<file path="config.mk">
export PLATFORM = asap7
export DESIGN_NAME = cdb_arbiter_flat
export DESIGN_NICKNAME = d
export VERILOG_FILES = /design/src/rtl/cdb_arbiter_pkg.sv /design/src/rtl/cdb_arbiter_if.sv /design/src/rtl/cdb_arbiter_result_fifo.sv /design/src/rtl/cdb_arbiter.sv /design/src/flat_wrapper.sv
export SDC_FILE = /design/constraint.sdc
export NUM_CORES = 1
export LEC_CHECK = 0
export BUFFER_PORTS_ARGS = -buffer_cell BUFx2_ASAP7_75t_R
export CELL_PAD_IN_SITES_DETAIL_PLACEMENT = 2
export CELL_PAD_IN_SITES_GLOBAL_PLACEMENT = 2
export CORE_UTILIZATION = 43
export CORNER = TC
export DETAILED_ROUTE_END_ITERATION = 12
export PLACE_DENSITY_LB_ADDON = 0.3
export SYNTH_ARGS = -nofsm -noshare
export SYNTH_HDL_FRONTEND = slang
export SYNTH_SLANG_ARGS = --single-unit
</file>
<file path="constraint.sdc">
# times in ps, capacitances in fF
create_clock -name clk -period 900 [get_ports clk]
set_clock_uncertainty 5 [all_clocks]
set_input_delay 180 -clock clk [delete_from_list [all_inputs] [get_ports clk]]
set_output_delay 180 -clock clk [all_outputs]
set_load 2 [all_outputs]
</file>
<file path="src/rtl/cdb_arbiter_pkg.sv">
// Shared CDB types and widths.
// Imported by the arbiter, its result FIFOs and the bus interface. The reservation
// stations, map table and ROB import the same result/broadcast layouts.
package cdb_arbiter_pkg;

   localparam int unsigned ROB_TAG_W = 4;   // tag 0 reserved: no broadcast / value ready
   localparam int unsigned XLEN      = 32;

   typedef struct packed {
      logic [ROB_TAG_W-1:0] rob_tag;
      logic [XLEN-1:0]      value;
   } FU_RESULT;

   typedef struct packed {
      logic [ROB_TAG_W-1:0] rob_tag;
      logic [XLEN-1:0]      value;
   } CDB_DATA;

endpackage

</file>
<file path="src/rtl/cdb_arbiter_if.sv">
// Functional-unit result ports and CDB broadcast outputs.
//   fu_valid/fu_rob_tag/fu_value : per-unit completed result (driven by the units)
//   fu_ready                     : per-unit FIFO can accept this cycle
//   cdb                          : registered {rob_tag, value} broadcast
//   cdb_grant                    : one-hot source of the current cdb contents, 0 if idle
// master = functional-unit / consumer side, slave = arbiter side.
interface cdb_arbiter_if
   import cdb_arbiter_pkg::*;
#(
   parameter int unsigned NUM_FU = 4
) ();

   logic [NUM_FU-1:0]                fu_valid;
   logic [NUM_FU-1:0][ROB_TAG_W-1:0] fu_rob_tag;
   logic [NUM_FU-1:0][XLEN-1:0]      fu_value;
   logic [NUM_FU-1:0]                fu_ready;
   CDB_DATA                          cdb;
   logic [NUM_FU-1:0]                cdb_grant;

   modport master (
      output fu_valid, fu_rob_tag, fu_value,
      input  fu_ready, cdb, cdb_grant
   );

   modport slave (
      input  fu_valid, fu_rob_tag, fu_value,
      output fu_ready, cdb, cdb_grant
   );

endinterface

</file>
<file path="src/rtl/cdb_arbiter_result_fifo.sv">
// Per-unit result FIFO (module cdb_result_fifo).
//   clk, reset (async, active-low), clear (sync flush, priority over push/pop)
//   push/push_data : enqueue, ignored while full (even if popping this cycle)
//   pop            : dequeue, ignored while empty
//   empty/full     : decoded from the registered count only
//   head           : oldest entry
module cdb_result_fifo
   import cdb_arbiter_pkg::*;
#(
   parameter int unsigned DEPTH = 2
) (
   input  logic     clk,
   input  logic     reset,
   input  logic     clear,
   input  logic     push,
   input  FU_RESULT push_data,
   input  logic     pop,
   output logic     empty,
   output logic     full,
   output FU_RESULT head
);

   localparam int unsigned PTR_W = $clog2(DEPTH);
   localparam int unsigned CNT_W = PTR_W + 1;

   FU_RESULT         mem [DEPTH];
   logic [PTR_W-1:0] wr_ptr;
   logic [PTR_W-1:0] rd_ptr;
   logic [CNT_W-1:0] count;
   logic             push_ok;
   logic             pop_ok;

   assign empty   = (count == '0);
   assign full    = (count == CNT_W'(DEPTH));
   assign push_ok = push && !full;
   assign pop_ok  = pop && !empty;
   assign head    = mem[rd_ptr];

   always_ff @(posedge clk) begin
      if (push_ok && !clear) begin
         mem[wr_ptr] <= push_data;
      end
   end

   always_ff @(posedge clk or negedge reset) begin
      if (!reset) begin
         wr_ptr <= '0;
         rd_ptr <= '0;
         count  <= '0;
      end else if (clear) begin
         wr_ptr <= '0;
         rd_ptr <= '0;
         count  <= '0;
      end else begin
         if (push_ok) wr_ptr <= wr_ptr + 1'b1;
         if (pop_ok)  rd_ptr <= rd_ptr + 1'b1;
         case ({push_ok, pop_ok})
            2'b10:   count <= count + 1'b1;
            2'b01:   count <= count - 1'b1;
            default: count <= count;
         endcase
      end
   end

endmodule

</file>
<file path="src/rtl/cdb_arbiter.sv">
// CDB transmitter: buffers each functional unit's results in its own FIFO and
// broadcasts at most one result per cycle, round-robin across units.
//   clk    : clock, rising edge
//   reset  : asynchronous, active-low
//   squash : synchronous flush of all FIFOs, cdb, cdb_grant and rr_ptr
//   bus    : cdb_arbiter_if.slave (fu_valid/fu_rob_tag/fu_value in, fu_ready/cdb/cdb_grant out)
module cdb_arbiter
   import cdb_arbiter_pkg::*;
#(
   parameter int unsigned NUM_FU     = 4,
   parameter int unsigned FIFO_DEPTH = 2
) (
   input  logic         clk,
   input  logic         reset,
   input  logic         squash,
   cdb_arbiter_if.slave bus
);

   localparam int unsigned RR_W = (NUM_FU > 1) ? $clog2(NUM_FU) : 1;

   logic [RR_W-1:0]   rr_ptr;
   logic [RR_W-1:0]   gnt_idx;
   logic [RR_W-1:0]   cand;
   logic [RR_W-1:0]   rr_next;
   logic              found;
   logic [NUM_FU-1:0] fifo_empty;
   logic [NUM_FU-1:0] fifo_full;
   logic [NUM_FU-1:0] pop;
   FU_RESULT          push_data [NUM_FU];
   FU_RESULT          fifo_head [NUM_FU];

   for (genvar i = 0; i < NUM_FU; i++) begin : g_fu
      assign push_data[i] = '{rob_tag: bus.fu_rob_tag[i], value: bus.fu_value[i]};
      assign pop[i]       = found && (gnt_idx == RR_W'(i));
      assign bus.fu_ready[i] = ~fifo_full[i];

      cdb_result_fifo #(.DEPTH(FIFO_DEPTH)) u_fifo (
         .clk       (clk),
         .reset     (reset),
         .clear     (squash),
         .push      (bus.fu_valid[i]),
         .push_data (push_data[i]),
         .pop       (pop[i]),
         .empty     (fifo_empty[i]),
         .full      (fifo_full[i]),
         .head      (fifo_head[i])
      );

      a_valid_tag_nonzero: assert property (@(posedge clk) disable iff (!reset)
         !(bus.fu_valid[i] && (bus.fu_rob_tag[i] == '0)));
   end

   // Scan rr_ptr, rr_ptr+1, ... modulo NUM_FU; modulo keeps non-power-of-2 NUM_FU correct.
   always_comb begin
      found   = 1'b0;
      gnt_idx = '0;
      cand    = '0;
      for (int unsigned k = 0; k < NUM_FU; k++) begin
         cand = RR_W'((32'(rr_ptr) + k) % NUM_FU);
         if (!found && !fifo_empty[cand]) begin
            found   = 1'b1;
            gnt_idx = cand;
         end
      end
      rr_next = (gnt_idx == RR_W'(NUM_FU - 1)) ? '0 : gnt_idx + 1'b1;
   end

   always_ff @(posedge clk or negedge reset) begin
      if (!reset) begin
         bus.cdb       <= '0;
         bus.cdb_grant <= '0;
         rr_ptr        <= '0;
      end else if (squash) begin
         bus.cdb       <= '0;
         bus.cdb_grant <= '0;
         rr_ptr        <= '0;
      end else if (found) begin
         bus.cdb.rob_tag <= fifo_head[gnt_idx].rob_tag;
         bus.cdb.value   <= fifo_head[gnt_idx].value;
         bus.cdb_grant   <= NUM_FU'(1) << gnt_idx;
         rr_ptr          <= rr_next;
      end else begin
         bus.cdb       <= '0;
         bus.cdb_grant <= '0;
      end
   end

endmodule

</file>
<file path="src/flat_wrapper.sv">
// flat-port wrapper written by rule: the top's interface ports become plain ports
module cdb_arbiter_flat import cdb_arbiter_pkg::*;
#(
   parameter int unsigned NUM_FU     = 4,
   parameter int unsigned FIFO_DEPTH = 2
)
  (clk, reset, squash, bus_fu_valid, bus_fu_rob_tag, bus_fu_value, bus_fu_ready, bus_cdb, bus_cdb_grant);
  cdb_arbiter_if #(.NUM_FU(NUM_FU)) bus_i ();
  input  logic clk;
  input  logic reset;
  input  logic squash;
  input wire logic [$bits(bus_i.fu_valid)-1:0] bus_fu_valid;
  input wire logic [$bits(bus_i.fu_rob_tag)-1:0] bus_fu_rob_tag;
  input wire logic [$bits(bus_i.fu_value)-1:0] bus_fu_value;
  output wire logic [$bits(bus_i.fu_ready)-1:0] bus_fu_ready;
  output wire logic [$bits(bus_i.cdb)-1:0] bus_cdb;
  output wire logic [$bits(bus_i.cdb_grant)-1:0] bus_cdb_grant;
  assign bus_i.fu_valid = bus_fu_valid;
  assign bus_i.fu_rob_tag = bus_fu_rob_tag;
  assign bus_i.fu_value = bus_fu_value;
  assign bus_fu_ready = bus_i.fu_ready;
  assign bus_cdb = bus_i.cdb;
  assign bus_cdb_grant = bus_i.cdb_grant;
  cdb_arbiter #(.NUM_FU(NUM_FU), .FIFO_DEPTH(FIFO_DEPTH)) u_core (.clk(clk), .reset(reset), .squash(squash), .bus(bus_i));
endmodule
</file>
==> results of run 1 <==
cell usage after synthesis (3+ instances only):
library cell	n	area (µm²)
AND2x2	165	14.4
AND3x1	3	0.262
AND4x1	8	0.816
AO21x1	337	29.5
AO221x1	64	9.33
AO22x1	6	0.787
AOI211x1	34	5.95
AOI21x1	5	0.583
BUFx2	119	8.68
BUFx3	7	0.612
DFFASRHQNx1	58	22.0
DFFHQNx1	288	84.0
INVx1	67	2.93
NAND2x1	60	5.25
NOR2x1	247	21.6
OA211x2	38	4.43
OA21x2	80	8.16
OR2x2	3	0.262
OR3x1	6	0.525
OR4x1	6	0.612
XNOR2x2	10	1.60
metal layers:
metal | vias to the layer above | wire length, µm | track usage [%]
M3 | 697 | 2680 | 21.7
M6 | 0 | 0 | 0
M7 | - | 0 | 0
M2 | 8462 | 2270 | 25.8
M5 | 0 | 158 | 1.95
M1 | 5779 | - | -
M4 | 150 | 393 | 2.06
cells by family after synthesis:
family                    Yosys count  synth area share [%]
AOI/OAI and AO/OA                 569                  26.5
and+or+nand+nor                   502                  19.7
DFF                               346                  47.2
buffers and inverters             197                  5.74
other                               1                0.0195
xor gates and xnor gates           12                 0.857
area by class of cell:
| cell class | instances | area share (%) |
|---|---|---|
| sequential | 346 | 43.1 |
| multi-input combinational | 1083 | 43.0 |
| timing repair buffer | 212 | 6.53 |
| clock buffer | 33 | 3.18 |
| tap | 168 | 1.99 |
| inverter | 67 | 1.19 |
| tie | 58 | 1.03 |
| clock inverter | 1 | 0.0415 |
power by group through the flow:
stage | logic [mW] | clock network [mW] | registers, mW
5_1_grt | 1.13 | 0.352 | 0.945
4_1_cts | 1.08 | 0.339 | 0.936
6_report | 1.08 | 0.335 | 0.934
3_5_place_dp | 1.08 | 0 | 0.950
3_3_place_gp | 1.07 | 0 | 0.945
2_1_floorplan | 0.931 | 0 | 0.925
critical path: stages (launching register included):
cell,delay [ps]
DFFASRHQNx1,161
INVx1,170
AND2x2,62
AO221x1,37
OA211x2,45
AOI211x1,18
worst max-delay path by stage:
stage,from,to,slack [ps],depth (start not counted)
global placement,squash,u_core.g_fu[3].u_fifo.mem[0][30],299,5
floorplan,squash,u_core.g_fu[2].u_fifo.mem[1][35],533,5
CTS,u_core.g_fu[0].u_fifo.rd_ptr,u_core.bus.cdb[19],368,5
global route,u_core.g_fu[0].u_fifo.rd_ptr,u_core.bus.cdb[21],339,5
detailed placement,squash,u_core.g_fu[3].u_fifo.mem[0][30],292,6
finish,u_core.g_fu[0].u_fifo.rd_ptr,u_core.bus.cdb[21],366,5
state kept, by name, summed over array words and instances (netlist names):
| signal | cells |
|---|---|
| u_core.bus.cdb | 36 |
| u_core.bus.cdb_grant | 4 |
| u_core.g_fu.u_fifo.count | 8 |
| u_core.g_fu.u_fifo.mem | 288 |
| u_core.g_fu.u_fifo.rd_ptr | 4 |
| u_core.g_fu.u_fifo.wr_ptr | 4 |
| u_core.rr_ptr | 2 |
==> flow_summary.ini, run 1 <==
[cells_and_area]
postLayoutCoreUtil_pct = 47.6
n_antenna_cell = 0
final_area_um2 = 246
regArea_um2 = 106
num-nets-final = 1939
fin_cells = 1968
syn_to_final_growth_pct = 9.53
mostFrequentLayoutCells = 337 x AO21x1, 288 x DFFHQNx1, 247 x NOR2x1
mostFrequentLayoutCell = AO21x1
fill_cells = 3271
multi_input_area_um2 = 106
layout-drive-gt1-share_pct = 30.4

[logic_synthesis]
synth_seq_cells = 346
ys_async_sr_fraction_pct = 16.8
synth_area_um2 = 225
synthFlopType = DFFHQNx1
ys.warnings.count = 1
seq_area_frac_synth_pct = 47.2
syn_inst = 1627
syn_area_per_cell_um2 = 0.138
synth_cell_types = 35

[timing]
setup_viol = 0
holdWs_ps = 59.9
worst_slack_ps = 366
fin_crit_ps = 534
finalHoldViolCount = 0
rsz0062_at_grt = no
worst_slew_pin_slew_ps = 282
fin_crit_sh_pct = 59.3
tns_ps = 0
slew_headroom_pct = 11.9
maxSlewViolCount = 0
fmax_ghz = 1.87

[flow_run]
cap_violations = 0

[detailed_routing]
wirelength_um = 5500
drtAntennaViolNets = 0
drtIter0Drc = 365
vias = 15088
vias_per_cell = 7.67
routedWlPerCell_um = 2.80
dr.pass1.iters = 4
drc = 0

[grt]
grt_pass1_wl_um = 8290
grt_max_degree = 73
first_global_vias = 14654
track_usage_pct = 10.6
overflow = 0

[clock_tree]
tritoncts = built
ctsHoldBuffers = 0
htreeDepth = 1
clock_latency_ps = 93
clk_path_buf_depth = 3
cts_sinks = 346
cts-resized-gates = 0
postCtsSetupRepairBufs = 0
root_buffer = BUFx8
path_clk_slew_ps = 16
cts_made_buffers = 20

[critical_path]
required_ps = 960
arrival_ps = 594
worstReg2RegStart = u_core.g_fu[0].u_fifo.rd_ptr
critPathMaxFanout = 38
endpoint_kind = flip-flop
r2r_setup_slack_ps = 366
cp-start-kind = flip-flop
worstReg2RegEnd = u_core.bus.cdb[21]
r2r_cells = 5
path_class = flip-flop to flip-flop

[power_and_ir_drop]
internal_power_mw = 1.53
ir_drop_v = 0.00423
finalPower_mw = 2.34
leakage_nw = 187
seqPwrFrac_pct = 39.8
clkPwrFrac_pct = 14.3
swShare_pct = 34.7
combPwrFrac_pct = 45.9
p_per_area_nw_per_um2 = 9530
p_sw_mw = 0.814

[die]
initial_core_util_pct = 43.5
die_area_um2 = 618
dieHeight_um = 24.9
rows = 84
pin_count = 195
chipWidth_um = 24.9
fp.coreArea_um2 = 517

[place]
place_inst = 1934
dpl_cell_area_um2 = 238
place_hpwl_um = 3890
portBuffers = 194
place_congestion = 0.591
pre_cts_slack_ps = 292

[min_path]
whs_endpoint = u_core.g_fu[0].u_fifo.mem[1][12]
whs_path_depth = 2
min_path_type = flip-flop to flip-flop
hp-start = u_core.g_fu[0].u_fifo.mem[1][12]

[status]
status = complete, no violations
Power figures use the tool's default switching activity.
==> run 2: changes to the inputs <==
Settings changed: CORE_UTILIZATION 43 to 36.
Clock period 900 ps to 480 ps, I/O delays scaled along.
==> run 2 against run 1 <==
Flip-flop and latch count did not move; routed wire length rose by 3.5%; sequential share of layout area fell by 0.56 points; global-route usage fell by 1.5 points; critical path depth rose by 2; register-to-register slack got worse by 280 ps; first-iteration DRC count rose by 14%; sequential power rose by 86%; largest power group unchanged.
==> flow_summary.ini, run 2 (same netlist as run 1, synthesis figures left out) <==
[timing]
tns_ps = 0
rsz0062_at_grt = no
finalHoldViolCount = 0
holdWs_ps = 18.4
fin_crit_ps = 398
setup_viol = 0
worst_slew_pin_slew_ps = 265
maxSlewViolCount = 0
fmax_ghz = 2.51
fin_crit_sh_pct = 82.9
slew_headroom_pct = 17.3

[critical_path]
arrival_ps = 456
path_class = flip-flop to flip-flop
cp_common_cell = NAND2x1
required_ps = 538
critPathMaxFanout = 69
path_delay_family = compound AO/OA/AOI/OAI gates
cp-start-kind = flip-flop
cpPeakStageDelay_ps = 86
endpoint_kind = flip-flop
crit_slowest_cell = DFFASRHQNx1
path_buf_inv = 1
crit_chain = NAND2x1, AO21x1, NAND2x1, BUFx6f, AO221x1, OA211x2, AOI211x1

[detailed_routing]
drtIter0Drc = 417
drtAntennaViolNets = 0
dr.pass1.iters = 5
vias = 15169
vias_per_cell = 7.58
drc = 0
wirelength_um = 5700
routedWlPerCell_um = 2.84

[die]
initial_core_util_pct = 36.3
chipWidth_um = 27.0
fp.coreArea_um2 = 620
pin_count = 195
rows = 92
die_area_um2 = 728
dieHeight_um = 27.0

[power_and_ir_drop]
ir_drop_v = 0.00636
clkPwrFrac_pct = 15.1
swShare_pct = 34.5
leakage_nw = 192
p_per_area_nw_per_um2 = 17800
seqPwrFrac_pct = 39.2
p_sw_mw = 1.53
internal_power_mw = 2.92
combPwrFrac_pct = 45.7

[clock_tree]
ctsHoldBuffers = 0
root_buffer = BUFx8
cts_made_buffers = 20
postCtsSetupRepairBufs = 0
path_clk_slew_ps = 22
clk_path_buf_depth = 3
cts-resized-gates = 0
cts_sinks = 346
clock_latency_ps = 92
htreeDepth = 1
tritoncts = built

[grt]
grt_max_degree = 73
overflow = 0
first_global_vias = 14686
grt_pass1_wl_um = 8470
track_usage_pct = 9.13

[place]
portBuffers = 194
place_hpwl_um = 3980
place_congestion = 0.543

[cells_and_area]
layout-drive-gt1-share_pct = 31.1
mostFrequentLayoutCell = AO21x1
postLayoutCoreUtil_pct = 40.2
syn_to_final_growth_pct = 11.0
n_antenna_cell = 0
top_register = u_core.g_fu.u_fifo.mem
mostFrequentLayoutCells = 337 x AO21x1, 288 x DFFHQNx1, 247 x NOR2x1
top_regs = u_core.g_fu.u_fifo.mem x288, u_core.bus.cdb x36, u_core.g_fu.u_fifo.count x8
largest_register_ffs = 288
num-nets-final = 1955

[flow_run]
cap_violations = 0

[min_path]
min_path_type = input port to flip-flop

[status]
status = complete, no violations
## run 2: power by group through the flow
stage / clock [mW] / sequential, mW / combinational [mW]
6_report: 0.673 / 1.74 / 2.03
5_1_grt: 0.705 / 1.76 / 2.14
3_3_place_gp: 0 / 1.77 / 2.02
2_1_floorplan: 0 / 1.73 / 1.75
4_1_cts: 0.680 / 1.75 / 2.05
3_5_place_dp: 0 / 1.77 / 2.04
## run 2: worst reg2reg max path, delay by kind of cell, from the launching register on
family,cells,stage delay [ps]
buffers and inverters,1,35
and+or+nand+nor,2,45
DFF,1,86
AOI/OAI and AO/OA,4,199
## run 2: per-layer routing
layer / global-route usage [%] / wire length (µm) / vias to the layer above
M1: - / - / 5813
M2: 23.7 / 2600 / 8586
M3: 17.5 / 2580 / 633
M4: 1.85 / 376 / 137
M5: 1.59 / 134 / 0
M6: 0 / 0 / 0
M7: 0 / 0 / -
## run 2: layout make-up
type,count,area [µm²]
clock buffers,34,8.50
clock inverters,2,0.160
fillers,3573,370
inverters,67,2.93
multi-input cells,1083,106
flip-flops and latches,346,106
well taps,184,5.37
tie cells,58,2.54
repair buffers,228,18.1
## run 2: final timing paths
path | startpoint | end | slack [ps] | cells past startpoint
max | u_core.g_fu[0].u_fifo.count[1] | u_core.bus.cdb[18] | 82 | 7
min | bus_fu_value[116] | u_core.g_fu[3].u_fifo.mem[1][20] | 18 | 2
max reg2reg | u_core.g_fu[0].u_fifo.count[1] | u_core.bus.cdb[18] | 82 | 7
min reg2reg | u_core.g_fu[0].u_fifo.mem[1][28] | u_core.g_fu[0].u_fifo.mem[1][28] | 60 | 2
max in group asynchronous | reset | u_core.g_fu[1].u_fifo.wr_ptr | 321 | 2
min in group asynchronous | reset | u_core.bus.cdb[2] | 32 | 1
## run 2: stage by stage
stage / worst slack [ps] / area, µm² / instances / total power, mW
floorplan: 166 / 227 / 1684 / 3.48
global placement: 114 / 241 / 1966 / 3.78
detailed placement: 111 / 241 / 1966 / 3.81
CTS: 106 / 249 / 2002 / 4.47
global route: 75.2 / 249 / 2002 / 4.60
finish: 82.3 / 249 / 2002 / 4.45
